## config.mk

```make
export PLATFORM = ihp-sg13g2
export DESIGN_NAME = ps2_scancode_rx
export DESIGN_NICKNAME = d
export VERILOG_FILES = /design/src/rtl/ps2_scancode_rx.sv
export SDC_FILE = /design/constraint.sdc
export NUM_CORES = 1
export LEC_CHECK = 0
export ABC_AREA = 1
export ABC_CLOCK_PERIOD_IN_PS = 1900
export CAP_MARGIN = 15
export CORE_AREA = 20 20 107 110
export CTS_CLUSTER_DIAMETER = 30
export DETAILED_ROUTE_END_ITERATION = 12
export DIE_AREA = 0 0 127 130
export DONT_BUFFER_PORTS = 1
export PLACE_DENSITY = 0.83
export SETUP_SLACK_MARGIN = 0.02
export SYNTH_ARGS = -nofsm -noshare
export SYNTH_HDL_FRONTEND = slang
export SYNTH_SLANG_ARGS = --single-unit
```

## constraint.sdc

```tcl
create_clock -name Clk -period 1.9 [get_ports Clk]
set_input_delay 0 -clock Clk [delete_from_list [all_inputs] [get_ports Clk]]
set_output_delay 0 -clock Clk [all_outputs]
set_load 0.03 [all_outputs]
```

## src/rtl/ps2_scancode_rx.sv

```systemverilog
// ps2_scancode_rx: PS/2 keyboard receiver. Synchronises the raw PS/2
// clock/data pins, frames 11-bit device-to-host packets (start, 8 data
// LSB first, odd parity, stop), and folds the E0 (extended) and F0
// (break) prefixes into a 16-bit key code plus a make/break level.
//
// Optional build macro: PS2_GLITCH_FILTER_EN
//   When defined, the synchronised PS/2 clock passes through an 8-sample
//   agreement filter before edge detection, so pulses shorter than 8 Clk
//   are ignored (edge latency grows by 8 Clk).
module ps2_scancode_rx #(
  parameter int TIMEOUT_CYCLES = 50000,
  parameter int SYNC_STAGES    = 2
) (
  input  logic        Clk,
  input  logic        Reset_n,
  input  logic        psClk,
  input  logic        psData,
  output logic [15:0] keyCode,
  output logic        press,
  output logic        code_valid,
  output logic        frame_err
);

  localparam int TW = (TIMEOUT_CYCLES > 2) ? $clog2(TIMEOUT_CYCLES) : 1;
  localparam logic [TW-1:0] TMO_LAST = TW'(TIMEOUT_CYCLES - 1);

  typedef enum logic [1:0] {
    IDLE   = 2'd0,
    DATA   = 2'd1,
    PARITY = 2'd2,
    STOP   = 2'd3
  } state_t;

  // Synchroniser chains; the bus idles high so they reset to all ones.
  logic [SYNC_STAGES-1:0] clk_sync_reg;
  logic [SYNC_STAGES-1:0] data_sync_reg;
  logic                   sync_clk;
  logic                   sync_data;
  logic                   edge_src;

  // Shift both pins through SYNC_STAGES flops to settle metastability.
  always_ff @(posedge Clk or negedge Reset_n) begin
    if (!Reset_n) begin
      clk_sync_reg  <= '1;
      data_sync_reg <= '1;
    end else begin
      clk_sync_reg  <= {clk_sync_reg[SYNC_STAGES-2:0], psClk};
      data_sync_reg <= {data_sync_reg[SYNC_STAGES-2:0], psData};
    end
  end

  assign sync_clk  = clk_sync_reg[SYNC_STAGES-1];
  assign sync_data = data_sync_reg[SYNC_STAGES-1];

`ifdef PS2_GLITCH_FILTER_EN
  logic       filt_clk_reg;
  logic [2:0] filt_cnt_reg;

  // Filtered clock follows the synchronised clock only after 8 agreeing samples.
  always_ff @(posedge Clk or negedge Reset_n) begin
    if (!Reset_n) begin
      filt_clk_reg <= 1'b1;
      filt_cnt_reg <= 3'd0;
    end else if (sync_clk == filt_clk_reg) begin
      filt_cnt_reg <= 3'd0;
    end else if (filt_cnt_reg == 3'd7) begin
      filt_clk_reg <= sync_clk;
      filt_cnt_reg <= 3'd0;
    end else begin
      filt_cnt_reg <= filt_cnt_reg + 3'd1;
    end
  end

  assign edge_src = filt_clk_reg;
`else
  assign edge_src = sync_clk;
`endif

  logic clk_prev_reg;
  logic fe_reg;
  logic fe_data_reg;

  // Registered falling-edge strobe, with the data bit captured alongside it.
  always_ff @(posedge Clk or negedge Reset_n) begin
    if (!Reset_n) begin
      clk_prev_reg <= 1'b1;
      fe_reg       <= 1'b0;
      fe_data_reg  <= 1'b1;
    end else begin
      clk_prev_reg <= edge_src;
      fe_reg       <= clk_prev_reg & ~edge_src;
      fe_data_reg  <= sync_data;
    end
  end

  state_t        state_reg;
  logic [2:0]    bit_cnt_reg;
  logic [7:0]    shift_reg;
  logic          parity_reg;
  logic          ext_reg;
  logic          brk_reg;
  logic [TW-1:0] tmo_cnt_reg;

  // Frame FSM, prefix folding, timeout and all registered outputs.
  always_ff @(posedge Clk or negedge Reset_n) begin
    if (!Reset_n) begin
      state_reg   <= IDLE;
      bit_cnt_reg <= 3'd0;
      shift_reg   <= 8'h00;
      parity_reg  <= 1'b0;
      ext_reg     <= 1'b0;
      brk_reg     <= 1'b0;
      tmo_cnt_reg <= '0;
      keyCode     <= 16'h0000;
      press       <= 1'b0;
      code_valid  <= 1'b0;
      frame_err   <= 1'b0;
    end else begin
      code_valid <= 1'b0;
      frame_err  <= 1'b0;
      if (fe_reg) begin
        // An edge always restarts the timeout, even if it was about to expire.
        tmo_cnt_reg <= '0;
        case (state_reg)
          IDLE: begin
            if (!fe_data_reg) begin
              state_reg   <= DATA;
              bit_cnt_reg <= 3'd0;
            end else begin
              frame_err <= 1'b1;
            end
          end
          DATA: begin
            shift_reg   <= {fe_data_reg, shift_reg[7:1]};
            bit_cnt_reg <= bit_cnt_reg + 3'd1;
            if (bit_cnt_reg == 3'd7) begin
              state_reg <= PARITY;
            end
          end
          PARITY: begin
            parity_reg <= fe_data_reg;
            state_reg  <= STOP;
          end
          STOP: begin
            state_reg <= IDLE;
            if (fe_data_reg && ((^shift_reg) ^ parity_reg)) begin
              if (shift_reg == 8'hE0) begin
                ext_reg <= 1'b1;
              end else if (shift_reg == 8'hF0) begin
                brk_reg <= 1'b1;
              end else begin
                keyCode    <= {(ext_reg ? 8'hE0 : 8'h00), shift_reg};
                press      <= ~brk_reg;
                code_valid <= 1'b1;
                ext_reg    <= 1'b0;
                brk_reg    <= 1'b0;
              end
            end else begin
              frame_err <= 1'b1;
              ext_reg   <= 1'b0;
              brk_reg   <= 1'b0;
            end
          end
          default: state_reg <= IDLE;
        endcase
      end else if (state_reg != IDLE) begin
        if (tmo_cnt_reg == TMO_LAST) begin
          state_reg   <= IDLE;
          frame_err   <= 1'b1;
          ext_reg     <= 1'b0;
          brk_reg     <= 1'b0;
          tmo_cnt_reg <= '0;
        end else begin
          tmo_cnt_reg <= tmo_cnt_reg + 1'b1;
        end
      end else begin
        tmo_cnt_reg <= '0;
      end
    end
  end

endmodule

```

==> results of run 1 <==
==> per-stage QoR <==
stage          setup slack (ns)  utilization [%]  cell area (µm²)
2_1_floorplan             0.560                -             4090
3_3_place_gp              0.485             54.1             4060
3_5_place_dp              0.365             54.1             4060
4_1_cts                   0.365             56.8             4270
5_1_grt                   0.192             57.6             4330
6_report                  0.321             57.6             4330
==> cell families after synthesis <==
| kind of cell | synth area share, % |
|---|---|
| flops | 61.5 |
| xor+xnor | 2.86 |
| other cells | 0.179 |
| simple gates | 21.4 |
| mux | 0.447 |
| buf+inv | 6.39 |
| compound gates | 7.19 |
==> power groups by stage <==
stage                     registers, mW  clock network, mW  logic (mW)
after CTS                          1.94              0.413       0.431
after floorplan                    1.91                  0       0.365
final                              1.93              0.403       0.432
after global routing               1.96              0.451       0.495
after global placement             1.95                  0       0.395
after detailed placement           1.96                  0       0.409
==> repair_timing <==
item | in CTS | in global routing
endpoints found under the setup margin | 0 | 0
hold buffers | 3 | 0
setup buffers | 0 | 0
endpoints found under the hold margin | 53 | 0
==> synthesized netlist by cell type (2+ instances only) <==
| cell type | number | area, µm² |
|---|---|---|
| a21oi_1 | 10 | 90.7 |
| and2_1 | 3 | 27.2 |
| buf_1 | 10 | 72.6 |
| dfrbpq_1 | 51 | 2500 |
| inv_1 | 31 | 169 |
| nand2_1 | 30 | 218 |
| nand2_2 | 2 | 21.8 |
| nand2b_1 | 4 | 36.3 |
| nand3_1 | 5 | 45.4 |
| nand4_1 | 3 | 32.7 |
| nor2_1 | 26 | 189 |
| nor2b_1 | 3 | 27.2 |
| nor3_1 | 19 | 172 |
| nor3_2 | 3 | 49.0 |
| o21ai_1 | 21 | 191 |
| xnor2_1 | 8 | 116 |
==> routing by layer <==
layer	vias to the layer above	GRT usage, %	part of all wire [%]
Metal1	842	-	-
Metal2	692	11.4	54
Metal3	23	7.33	45
Metal4	0	0	1.1
Metal5	-	0	0
==> cell type report <==
class | instances | area, µm² | area share [%]
clock buffer | 9 | 131 | 3.02
clock inverter | 5 | 27.2 | 0.629
inverter | 32 | 187 | 4.32
multi-input combinational | 143 | 1300 | 29.9
sequential | 51 | 2500 | 57.8
tie | 5 | 36.3 | 0.839
timing repair buffer | 17 | 151 | 3.48
==> cell usage in the layout (no fill, tap or decap) <==
cell / n
a21oi_1: 10
a22oi_1: 1
and2_1: 3
buf_1: 14
buf_4: 9
dfrbpq_1: 51
dlygate4sd3_1: 3
inv_1: 36
inv_8: 1
mux2_1: 1
nand2_1: 30
nand2_2: 2
nand2b_1: 4
nand2b_2: 1
nand3_1: 5
nand3b_1: 1
nand4_1: 3
nor2_1: 26
nor2b_1: 3
nor2b_2: 1
nor3_1: 19
nor3_2: 3
nor4_1: 1
o21ai_1: 21
tielo: 5
xnor2_1: 8
==> worst max path at each step <==
| stage | end | startpoint | slack (ns) |
|---|---|---|---|
| global placement | tmo_cnt_reg[15] | tmo_cnt_reg[2] | 0.49 |
| CTS | tmo_cnt_reg[15] | tmo_cnt_reg[2] | 0.36 |
| floorplan | tmo_cnt_reg[15] | tmo_cnt_reg[2] | 0.56 |
| finish | tmo_cnt_reg[15] | tmo_cnt_reg[2] | 0.32 |
| detailed placement | tmo_cnt_reg[15] | tmo_cnt_reg[2] | 0.37 |
| global route | tmo_cnt_reg[15] | tmo_cnt_reg[2] | 0.19 |
==> out/metrics.csv, run 1 <==
stage,metric,value,unit
drt,Initial DRC Count,60,
critical_path,Critical R2R Launch,tmo_cnt_reg[2],
placement,PortBufs,0,
finish,max reg flops,16,
power_and_ir_drop,part of the power in combinational logic,15.6,%
global_routing,antenna violations before repair,0,
drt,vias,1557,
timing,final hold violation count,0,
timing,Worst-Margin Slew,0.394,ns
clock_tree,CTS root buffer,buf_4,
power_and_ir_drop,PD cells,640,mW/mm²
global_routing,vias in the first global route,1527,
critical_path,Critical Path AT,1.70,ns
critical_path,worst reg2reg setup slack,0.32,ns
clock_tree,CTS tree,built,
drt,final wirelength,5400,µm
floorplan,area of the die,0.0165,mm²
drt,Avg WL per Cell,20.6,µm
power_and_ir_drop,Worst VDD drop,2.45,mV
power_and_ir_drop,P_sw,0.656,mW
logic_synthesis,"Seq/Total Area, Yosys",61.5,%
logic_synthesis,post-synthesis register bit count,51,
critical_path,CP Launch Type,register,
min_path,min-delay src,psClk,
critical_path,worst path cell trace,inv_8 > nor3_2 > nand4_1 > nor3_2 > nand3_1 > nor3_2 > nand3_1 > nand2_1 > nor2b_2,
critical_path,Crit path largest cell delay,0.25,ns
floorplan,Initial Util,54.1,%
power_and_ir_drop,Int Pwr,2.11,mW
placement,Routability Congestion,0.490,
timing,hold_ws,0.173,ns
placement,Placed Instances,237,
timing,unrepaired setup endpoints after global routing,false,
global_routing,Total GRT Usage,4.58,%
finish,area delta synth->final,6.52,%
drt,DRT Metal2 WL,2890,µm
floorplan,Die Span Y,130,µm
power_and_ir_drop,clock power share,14.5,%
critical_path,CP endpoint kind,register,
clock_tree,htree depth,3,
timing,final setup vio count,0,
clock_tree,cts bufs inserted,9,
clock_tree,Worst-Skew Late Latency,0.23,ns
flow_run,Max-Cap Viols,0,
critical_path,CP required,2.02,ns
floorplan,row cnt,23,
critical_path,WP buf/inv,1,
logic_synthesis,synth warn,1,
critical_path,worst-path maximum fanout,7,
power_and_ir_drop,Reg power frac,69.8,%
global_routing,GR Overflow Total,0,
finish,share of post-route cells with drive strength above 1,6.49,%
critical_path,CP Class,register to register,
logic_synthesis,Synth Area per Inst,17.1,µm²
clock_tree,clock-pin slew on the worst setup and hold paths,0.05,ns
timing,Tmin final,1.58,ns
drt,drt pass-1 iters,4,
placement,post-DP HPWL,3810,µm
critical_path,critical path's top delay family,simple AND/OR/NAND/NOR gates,
timing,f_max,633,MHz
critical_path,R2R cell count,9,
floorplan,tap cell count,0,
clock_tree,# resized after CTS,0,
critical_path,Crit-path slowest cell,dfrbpq_1,
logic_synthesis,Syn Inst Count,237,
clock_tree,Sink Count,51,
power_and_ir_drop,Tot Pwr,2.77,mW
floorplan,width of the die,127,µm
power_and_ir_drop,static leakage,218,nW
min_path,hold path endpoint,clk_sync_reg[0],
critical_path,most frequent CP cell,nor3_2,
finish,nets,263,
floorplan,core box area,0.00751,mm²
timing,max-fanout violation count,0,
global_routing,global-route wire length before repair,8610,µm
status,status,"finished, final reports clean",
min_path,hold depth,2,
min_path,type of the most critical hold path,primary input to register,
timing,Slew headroom,84.3,%
finish,Non-Filler Instances,262,
logic_synthesis,cell area after synthesis,0.00406,mm²
finish,Layout fillers,401,
floorplan,number of I/O pins,23,
timing,fin. max-slew vios,0,
drt,drc violations,0,
critical_path,worst reg2reg path endpoint,tmo_cnt_reg[15],
timing,Total Neg Setup Slack,0,ns
global_routing,largest net degree at the start of global routing,52,
logic_synthesis,Synth Flop Type,dfrbpq_1,
drt,DR WL Metal3,2440,µm
drt,post-route ant nets,0,
drt,WL Metal4,60,µm
logic_synthesis,Synth cell types,24,
critical_path,critical path depth,9,
power_and_ir_drop,switching portion of total power,23.7,%
timing,Worst Skew,0.00484,ns
timing,period utilization,83.1,%
drt,Vias/cell,5.94,
clock_tree,clk buf depth,2,
finish,# diodes,0,
No activity file was read; power rests on OpenSTA's default activity.
==> run 2, diff against run 1 <==
--- a/config.mk
+++ b/config.mk
@@ -6,7 +6,7 @@
 export NUM_CORES = 1
 export LEC_CHECK = 0
 export ABC_AREA = 1
-export ABC_CLOCK_PERIOD_IN_PS = 1900
+export ABC_CLOCK_PERIOD_IN_PS = 1600
 export CAP_MARGIN = 15
 export CORE_AREA = 20 20 107 110
 export CTS_CLUSTER_DIAMETER = 30
==> constraint.sdc (replaced) <==
create_clock -name Clk -period 1.6 [get_ports Clk]
set_input_delay 0 -clock Clk [delete_from_list [all_inputs] [get_ports Clk]]
set_output_delay 0 -clock Clk [all_outputs]
set_load 0.03 [all_outputs]
==> out/metrics.csv, run 2 (synthesis results as in run 1) <==
stage,metric,value,unit
status,status,"finished, final reports clean",
timing,final setup vio count,0,
floorplan,number of I/O pins,23,
critical_path,worst-path maximum fanout,8,
critical_path,R2R cell count,9,
clock_tree,Sink Count,51,
finish,# diodes,0,
timing,Tmin final,1.38,ns
finish,"commonest cells after routing, fill and taps aside","dfrbpq_1, inv_1, nand2_1",
power_and_ir_drop,clock power share,14.4,%
flow_run,Max-Cap Viols,0,
drt,drt pass-1 iters,4,
power_and_ir_drop,switching portion of total power,24.1,%
global_routing,Total GRT Usage,4.64,%
timing,unrepaired setup endpoints after global routing,false,
clock_tree,htree depth,3,
drt,final wirelength,5380,µm
timing,Worst Skew,0.00649,ns
finish,nets,265,
drt,drc violations,0,
critical_path,Critical R2R Launch,shift_reg[4],
clock_tree,CTS tree,built,
floorplan,row cnt,23,
timing,max-fanout violation count,0,
placement,PortBufs,0,
drt,Avg WL per Cell,20.4,µm
power_and_ir_drop,part of the power in combinational logic,16.2,%
min_path,type of the most critical hold path,primary input to register,
drt,Initial DRC Count,93,
global_routing,GR Overflow Total,0,
power_and_ir_drop,PD cells,761,mW/mm²
critical_path,CP required,1.70,ns
finish,share of post-route cells with drive strength above 1,6.82,%
floorplan,tap cell count,0,
floorplan,core box area,0.00751,mm²
floorplan,area of the die,0.0165,mm²
floorplan,Initial Util,54.1,%
finish,max reg flops,16,
power_and_ir_drop,Int Pwr,2.51,mW
global_routing,largest net degree at the start of global routing,52,
critical_path,Critical Path AT,1.48,ns
critical_path,CP Launch Type,register,
power_and_ir_drop,Reg power frac,69.4,%
global_routing,global-route wire length before repair,8680,µm
clock_tree,cts bufs inserted,9,
power_and_ir_drop,static leakage,218,nW
drt,Vias/cell,5.70,
critical_path,Worst Setup SP,shift_reg[4],
placement,post-DP HPWL,3760,µm
critical_path,worst reg2reg path endpoint,keyCode[0],
clock_tree,clock-pin slew on the worst setup and hold paths,0.05,ns
floorplan,Die Span Y,130,µm
critical_path,Critical Path Sink,keyCode[0],
finish,area delta synth->final,6.97,%
global_routing,antenna violations before repair,0,
clock_tree,Worst-Skew Late Latency,0.23,ns
timing,Total Neg Setup Slack,0,ns
power_and_ir_drop,Worst VDD drop,5.77,mV
placement,Routability Congestion,0.493,
drt,post-route ant nets,0,
global_routing,vias in the first global route,1493,
timing,Slew headroom,84.4,%
drt,vias,1506,
clock_tree,CTS root buffer,buf_4,
timing,period utilization,86.2,%
timing,hold_ws,0.173,ns
power_and_ir_drop,P_sw,0.796,mW
timing,final hold violation count,0,
timing,fin. max-slew vios,0,
critical_path,CP endpoint kind,register,
critical_path,worst reg2reg setup slack,0.22,ns
floorplan,width of the die,127,µm
timing,Worst-Margin Slew,0.392,ns
critical_path,CP Class,register to register,
clock_tree,clk buf depth,2,
finish,"commonest non-fill, non-tap cell in the layout",dfrbpq_1,
timing,f_max,725,MHz
## run 2: cell count changes in the layout (fill, tap and decap cells not counted)
cell     previous run  this run
nand2_1            30        29
buf_1              14        16
nand2_2             2         3
## run 2: power by group through the flow
stage / logic [mW] / registers [mW] / clock network [mW]
2_1_floorplan: 0.434 / 2.26 / 0
3_3_place_gp: 0.475 / 2.31 / 0
3_5_place_dp: 0.499 / 2.32 / 0
4_1_cts: 0.526 / 2.30 / 0.491
5_1_grt: 0.607 / 2.32 / 0.530
6_report: 0.536 / 2.29 / 0.476
## run 2: repair_timing
action,in CTS,in global routing
setup buffers,0,0
endpoints found under the setup margin,0,1
endpoints found under the hold margin,53,0
resized for setup,0,1
hold buffers,3,0
## run 2: metal layers
| layer | wire, µm | part of all wire, % | track usage (%) | vias to the layer above |
|---|---|---|---|---|
| Metal5 | 0 | 0 | 0 | - |
| Metal4 | 53 | 0.98 | 0 | 0 |
| Metal3 | 2350 | 44 | 7.09 | 16 |
| Metal2 | 2980 | 55 | 12.0 | 652 |
| Metal1 | - | - | - | 838 |
## run 2: stage by stage
stage / instance area (µm²) / power, mW / cells / setup slack [ns] / utilization (%)
after global routing: 4340 / 3.45 / 264 / 0.0722 / 57.8
final: 4340 / 3.30 / 264 / 0.221 / 57.8
after global placement: 4070 / 2.79 / 238 / 0.265 / 54.2
after floorplan: 4090 / 2.70 / 241 / 0.260 / -
after CTS: 4270 / 3.32 / 255 / 0.116 / 56.9
after detailed placement: 4070 / 2.82 / 238 / 0.203 / 54.2
## run 2: worst min-delay path by stage
| stage | start | to | slack (ns) | cells past startpoint |
|---|---|---|---|---|
| 2_1_floorplan | psClk | clk_sync_reg[0] | 0.05 | 1 |
| 3_3_place_gp | psClk | clk_sync_reg[0] | 0.05 | 1 |
| 3_5_place_dp | psClk | clk_sync_reg[0] | 0.05 | 1 |
| 4_1_cts | psClk | clk_sync_reg[0] | 0.16 | 2 |
| 5_1_grt | psClk | clk_sync_reg[0] | 0.15 | 2 |
| 6_report | psClk | clk_sync_reg[0] | 0.17 | 2 |
## run 2: area by class of cell
class | count | area [µm²]
clock buffer | 9 | 131
clock inverter | 5 | 27.2
fill | 396 | 3170
inverter | 32 | 187
multi-input combinational | 143 | 1300
sequential | 51 | 2500
tie | 5 | 36.3
timing repair buffer | 19 | 165
## run 2: critical path, stage by stage, from the launching register on
cell,delay [ns]
dfrbpq_1,0.22
xnor2_1,0.11
xnor2_1,0.12
xnor2_1,0.12
xnor2_1,0.11
nand2_1,0.10
inv_1,0.07
nand2_2,0.11
buf_1,0.16
o21ai_1,0.12
==> run 3, diff against run 2 <==
--- a/config.mk
+++ b/config.mk
@@ -6,14 +6,13 @@
 export NUM_CORES = 1
 export LEC_CHECK = 0
 export ABC_AREA = 1
-export ABC_CLOCK_PERIOD_IN_PS = 1600
 export CAP_MARGIN = 15
 export CORE_AREA = 20 20 107 110
 export CTS_CLUSTER_DIAMETER = 30
 export DETAILED_ROUTE_END_ITERATION = 12
 export DIE_AREA = 0 0 127 130
 export DONT_BUFFER_PORTS = 1
-export PLACE_DENSITY = 0.83
+export PLACE_DENSITY = 0.86
 export SETUP_SLACK_MARGIN = 0.02
 export SYNTH_ARGS = -nofsm -noshare
 export SYNTH_HDL_FRONTEND = slang
==> constraint.sdc (replaced) <==
create_clock -name Clk -period 1.2 [get_ports Clk]
set_input_delay 0 -clock Clk [delete_from_list [all_inputs] [get_ports Clk]]
set_output_delay 0 -clock Clk [all_outputs]
set_load 0.03 [all_outputs]
==> out/metrics.csv, run 3 (synthesis results as in run 1) <==
stage,metric,value,unit
power_and_ir_drop,PD cells,978,mW/mm²
floorplan,width of the die,127,µm
drt,Initial DRC Count,81,
drt,DR WL Metal3,2290,µm
timing,Slew headroom,84.9,%
min_path,min-delay src,psData,
global_routing,global-route wire length before repair,9030,µm
placement,pre-CTS WS,-0.0552,ns
global_routing,antenna violations before repair,0,
floorplan,Die Span Y,130,µm
power_and_ir_drop,Worst VDD drop,6.19,mV
critical_path,CP Launch Type,register,
floorplan,number of I/O pins,23,
timing,unrepaired setup endpoints after global routing,true,
status,failing checks,"max-fanout violations, negative setup slack",
critical_path,worst-path maximum fanout,4,
critical_path,most frequent CP cell,nor3_2,
global_routing,vias in the first global route,1522,
clock_tree,Sink Count,51,
global_routing,GR Overflow Total,0,
power_and_ir_drop,Tot Pwr,4.51,mW
finish,area delta synth->final,13.6,%
drt,drc violations,0,
critical_path,CP endpoint kind,register,
power_and_ir_drop,part of the power in combinational logic,18.7,%
critical_path,Critical Path AT,1.35,ns
clock_tree,cts bufs inserted,9,
power_and_ir_drop,Int Pwr,3.42,mW
timing,Final WS setup,-0.0356,ns
drt,Vias/cell,5.71,
status,status,finished with violations,
timing,fin. max-slew vios,0,
timing,Worst-Margin Slew,0.380,ns
drt,final wirelength,5870,µm
drt,post-route ant nets,0,
placement,Routability Congestion,0.492,
floorplan,Initial Util,54.1,%
flow_run,Max-Cap Viols,0,
critical_path,worst path cell trace,inv_8 > nor3_2 > nand4_1 > nor3_2 > nand3_1 > nor3_2 > nand2_2 > nand2b_2 > nor2b_2,
min_path,type of the most critical hold path,primary input to register,
finish,final design utilization,61.4,%
timing,final setup vio count,3,
floorplan,tap cell count,0,
finish,"commonest cells after routing, fill and taps aside","dfrbpq_1, inv_1, buf_1",
global_routing,largest net degree at the start of global routing,52,
clock_tree,CTS root buffer,buf_4,
drt,drt pass-1 iters,4,
critical_path,Crit path largest cell delay,0.22,ns
finish,max reg flops,16,
timing,period utilization,103,%
floorplan,area of the die,0.0165,mm²
timing,final hold violation count,0,
timing,Worst Skew,0.00889,ns
finish,nets,282,
finish,Layout fillers,389,
timing,f_max,809,MHz
clock_tree,clk buf depth,2,
placement,Placed Instances,249,
placement,placed inst area,0.00415,mm²
finish,# diodes,0,
clock_tree,clock-pin slew on the worst setup and hold paths,0.05,ns
drt,vias,1609,
drt,DRT Metal2 WL,3520,µm
critical_path,Worst Setup SP,tmo_cnt_reg[2],
drt,WL Metal4,67,µm
finish,Non-Filler Instances,282,
timing,hold_ws,0.169,ns
timing,max-fanout violation count,1,
power_and_ir_drop,clock power share,14.5,%
floorplan,core box area,0.00751,mm²
clock_tree,CTS tree,built,
finish,Post-Layout Inst Area,0.00461,mm²
placement,PortBufs,0,
critical_path,Critical R2R Launch,tmo_cnt_reg[2],
critical_path,CP required,1.32,ns
timing,Total Neg Setup Slack,-0.0666,ns
timing,Tmin final,1.24,ns
global_routing,Total GRT Usage,4.94,%
placement,post-DP HPWL,3920,µm
power_and_ir_drop,Reg power frac,66.8,%
drt,Avg WL per Cell,20.8,µm
power_and_ir_drop,P_sw,1.09,mW
power_and_ir_drop,static leakage,204,nW
finish,share of post-route cells with drive strength above 1,14.2,%
finish,"commonest non-fill, non-tap cell in the layout",dfrbpq_1,
critical_path,Crit-path slowest cell,dfrbpq_2,
clock_tree,htree depth,3,
critical_path,CP Class,register to register,
floorplan,row cnt,23,
power_and_ir_drop,switching portion of total power,24.1,%
clock_tree,Worst-Skew Late Latency,0.24,ns
-- run 3: changes by cell type in the layout (fill, tap and decap cells not counted), moves of 2 or more --
| cell | previous run | this run |
|---|---|---|
| buf_1 | 16 | 29 |
| dfrbpq_1 | 51 | 47 |
| dfrbpq_2 | 0 | 4 |
| inv_1 | 36 | 33 |
| inv_2 | 0 | 3 |
| nand2_1 | 29 | 26 |
| nand2_2 | 3 | 6 |
| buf_2 | 0 | 2 |
| buf_8 | 0 | 2 |
| nor2_1 | 26 | 24 |
| nor2_2 | 0 | 2 |
| nor3_1 | 19 | 17 |
| nor3_2 | 3 | 5 |
-- run 3: layer usage --
| metal | vias up | track usage (%) | part of all wire (%) |
|---|---|---|---|
| Metal1 | 882 | - | - |
| Metal2 | 707 | 13.2 | 60 |
| Metal3 | 20 | 7.25 | 39 |
| Metal4 | 0 | 0 | 1.1 |
| Metal5 | - | 0 | 0 |
-- run 3: layout make-up --
| cell class | instances | area (µm²) | area share (%) |
|---|---|---|---|
| Clock buffer | 10 | 138 | 2.99 |
| Clock inverter | 5 | 27.2 | 0.590 |
| Inverter | 32 | 192 | 4.17 |
| Sequential cell | 51 | 2510 | 54.3 |
| Timing Repair Buffer | 36 | 363 | 7.87 |
| Multi-Input combinational cell | 143 | 1350 | 29.3 |
| Tie cell | 5 | 36.3 | 0.787 |
-- run 3: worst paths after layout --
kind | endpoint | slack [ns] | cells after the start
min in group asynchronous | tmo_cnt_reg[15] | 0.43 | 2
setup reg to reg | tmo_cnt_reg[15] | -0.04 | 9
setup / recovery | tmo_cnt_reg[15] | -0.04 | 9
hold / removal | data_sync_reg[0] | 0.17 | 2
max in group asynchronous | code_valid | 0.72 | 2
hold reg to reg | data_sync_reg[1] | 0.20 | 0
-- run 3: worst max-delay path: cells and delay by family, from the launching register on --
family                 cells  cell delay, ns
buffers and inverters      1            0.03
DFF                        1            0.22
and+or+nand+nor            8            0.87
-- run 3: power by group through the flow --
stage | Combinational [mW] | Clock [mW] | Sequential (mW)
4_1_cts | 0.790 | 0.666 | 3.01
6_report | 0.845 | 0.653 | 3.01
5_1_grt | 0.947 | 0.739 | 3.03
3_5_place_dp | 0.745 | 0 | 3.05
3_3_place_gp | 0.710 | 0 | 3.03
2_1_floorplan | 0.579 | 0 | 3.02
-- run 3: what timing repair did --
action | 4_1_cts | 5_1_grt
hold buffers | 2 | 2
resized for setup | 9 | 15
setup buffers | 7 | 9
pin swaps | 4 | 11
endpoints found under the setup margin | 14 | 21
hold endpoints to repair | 53 | 51
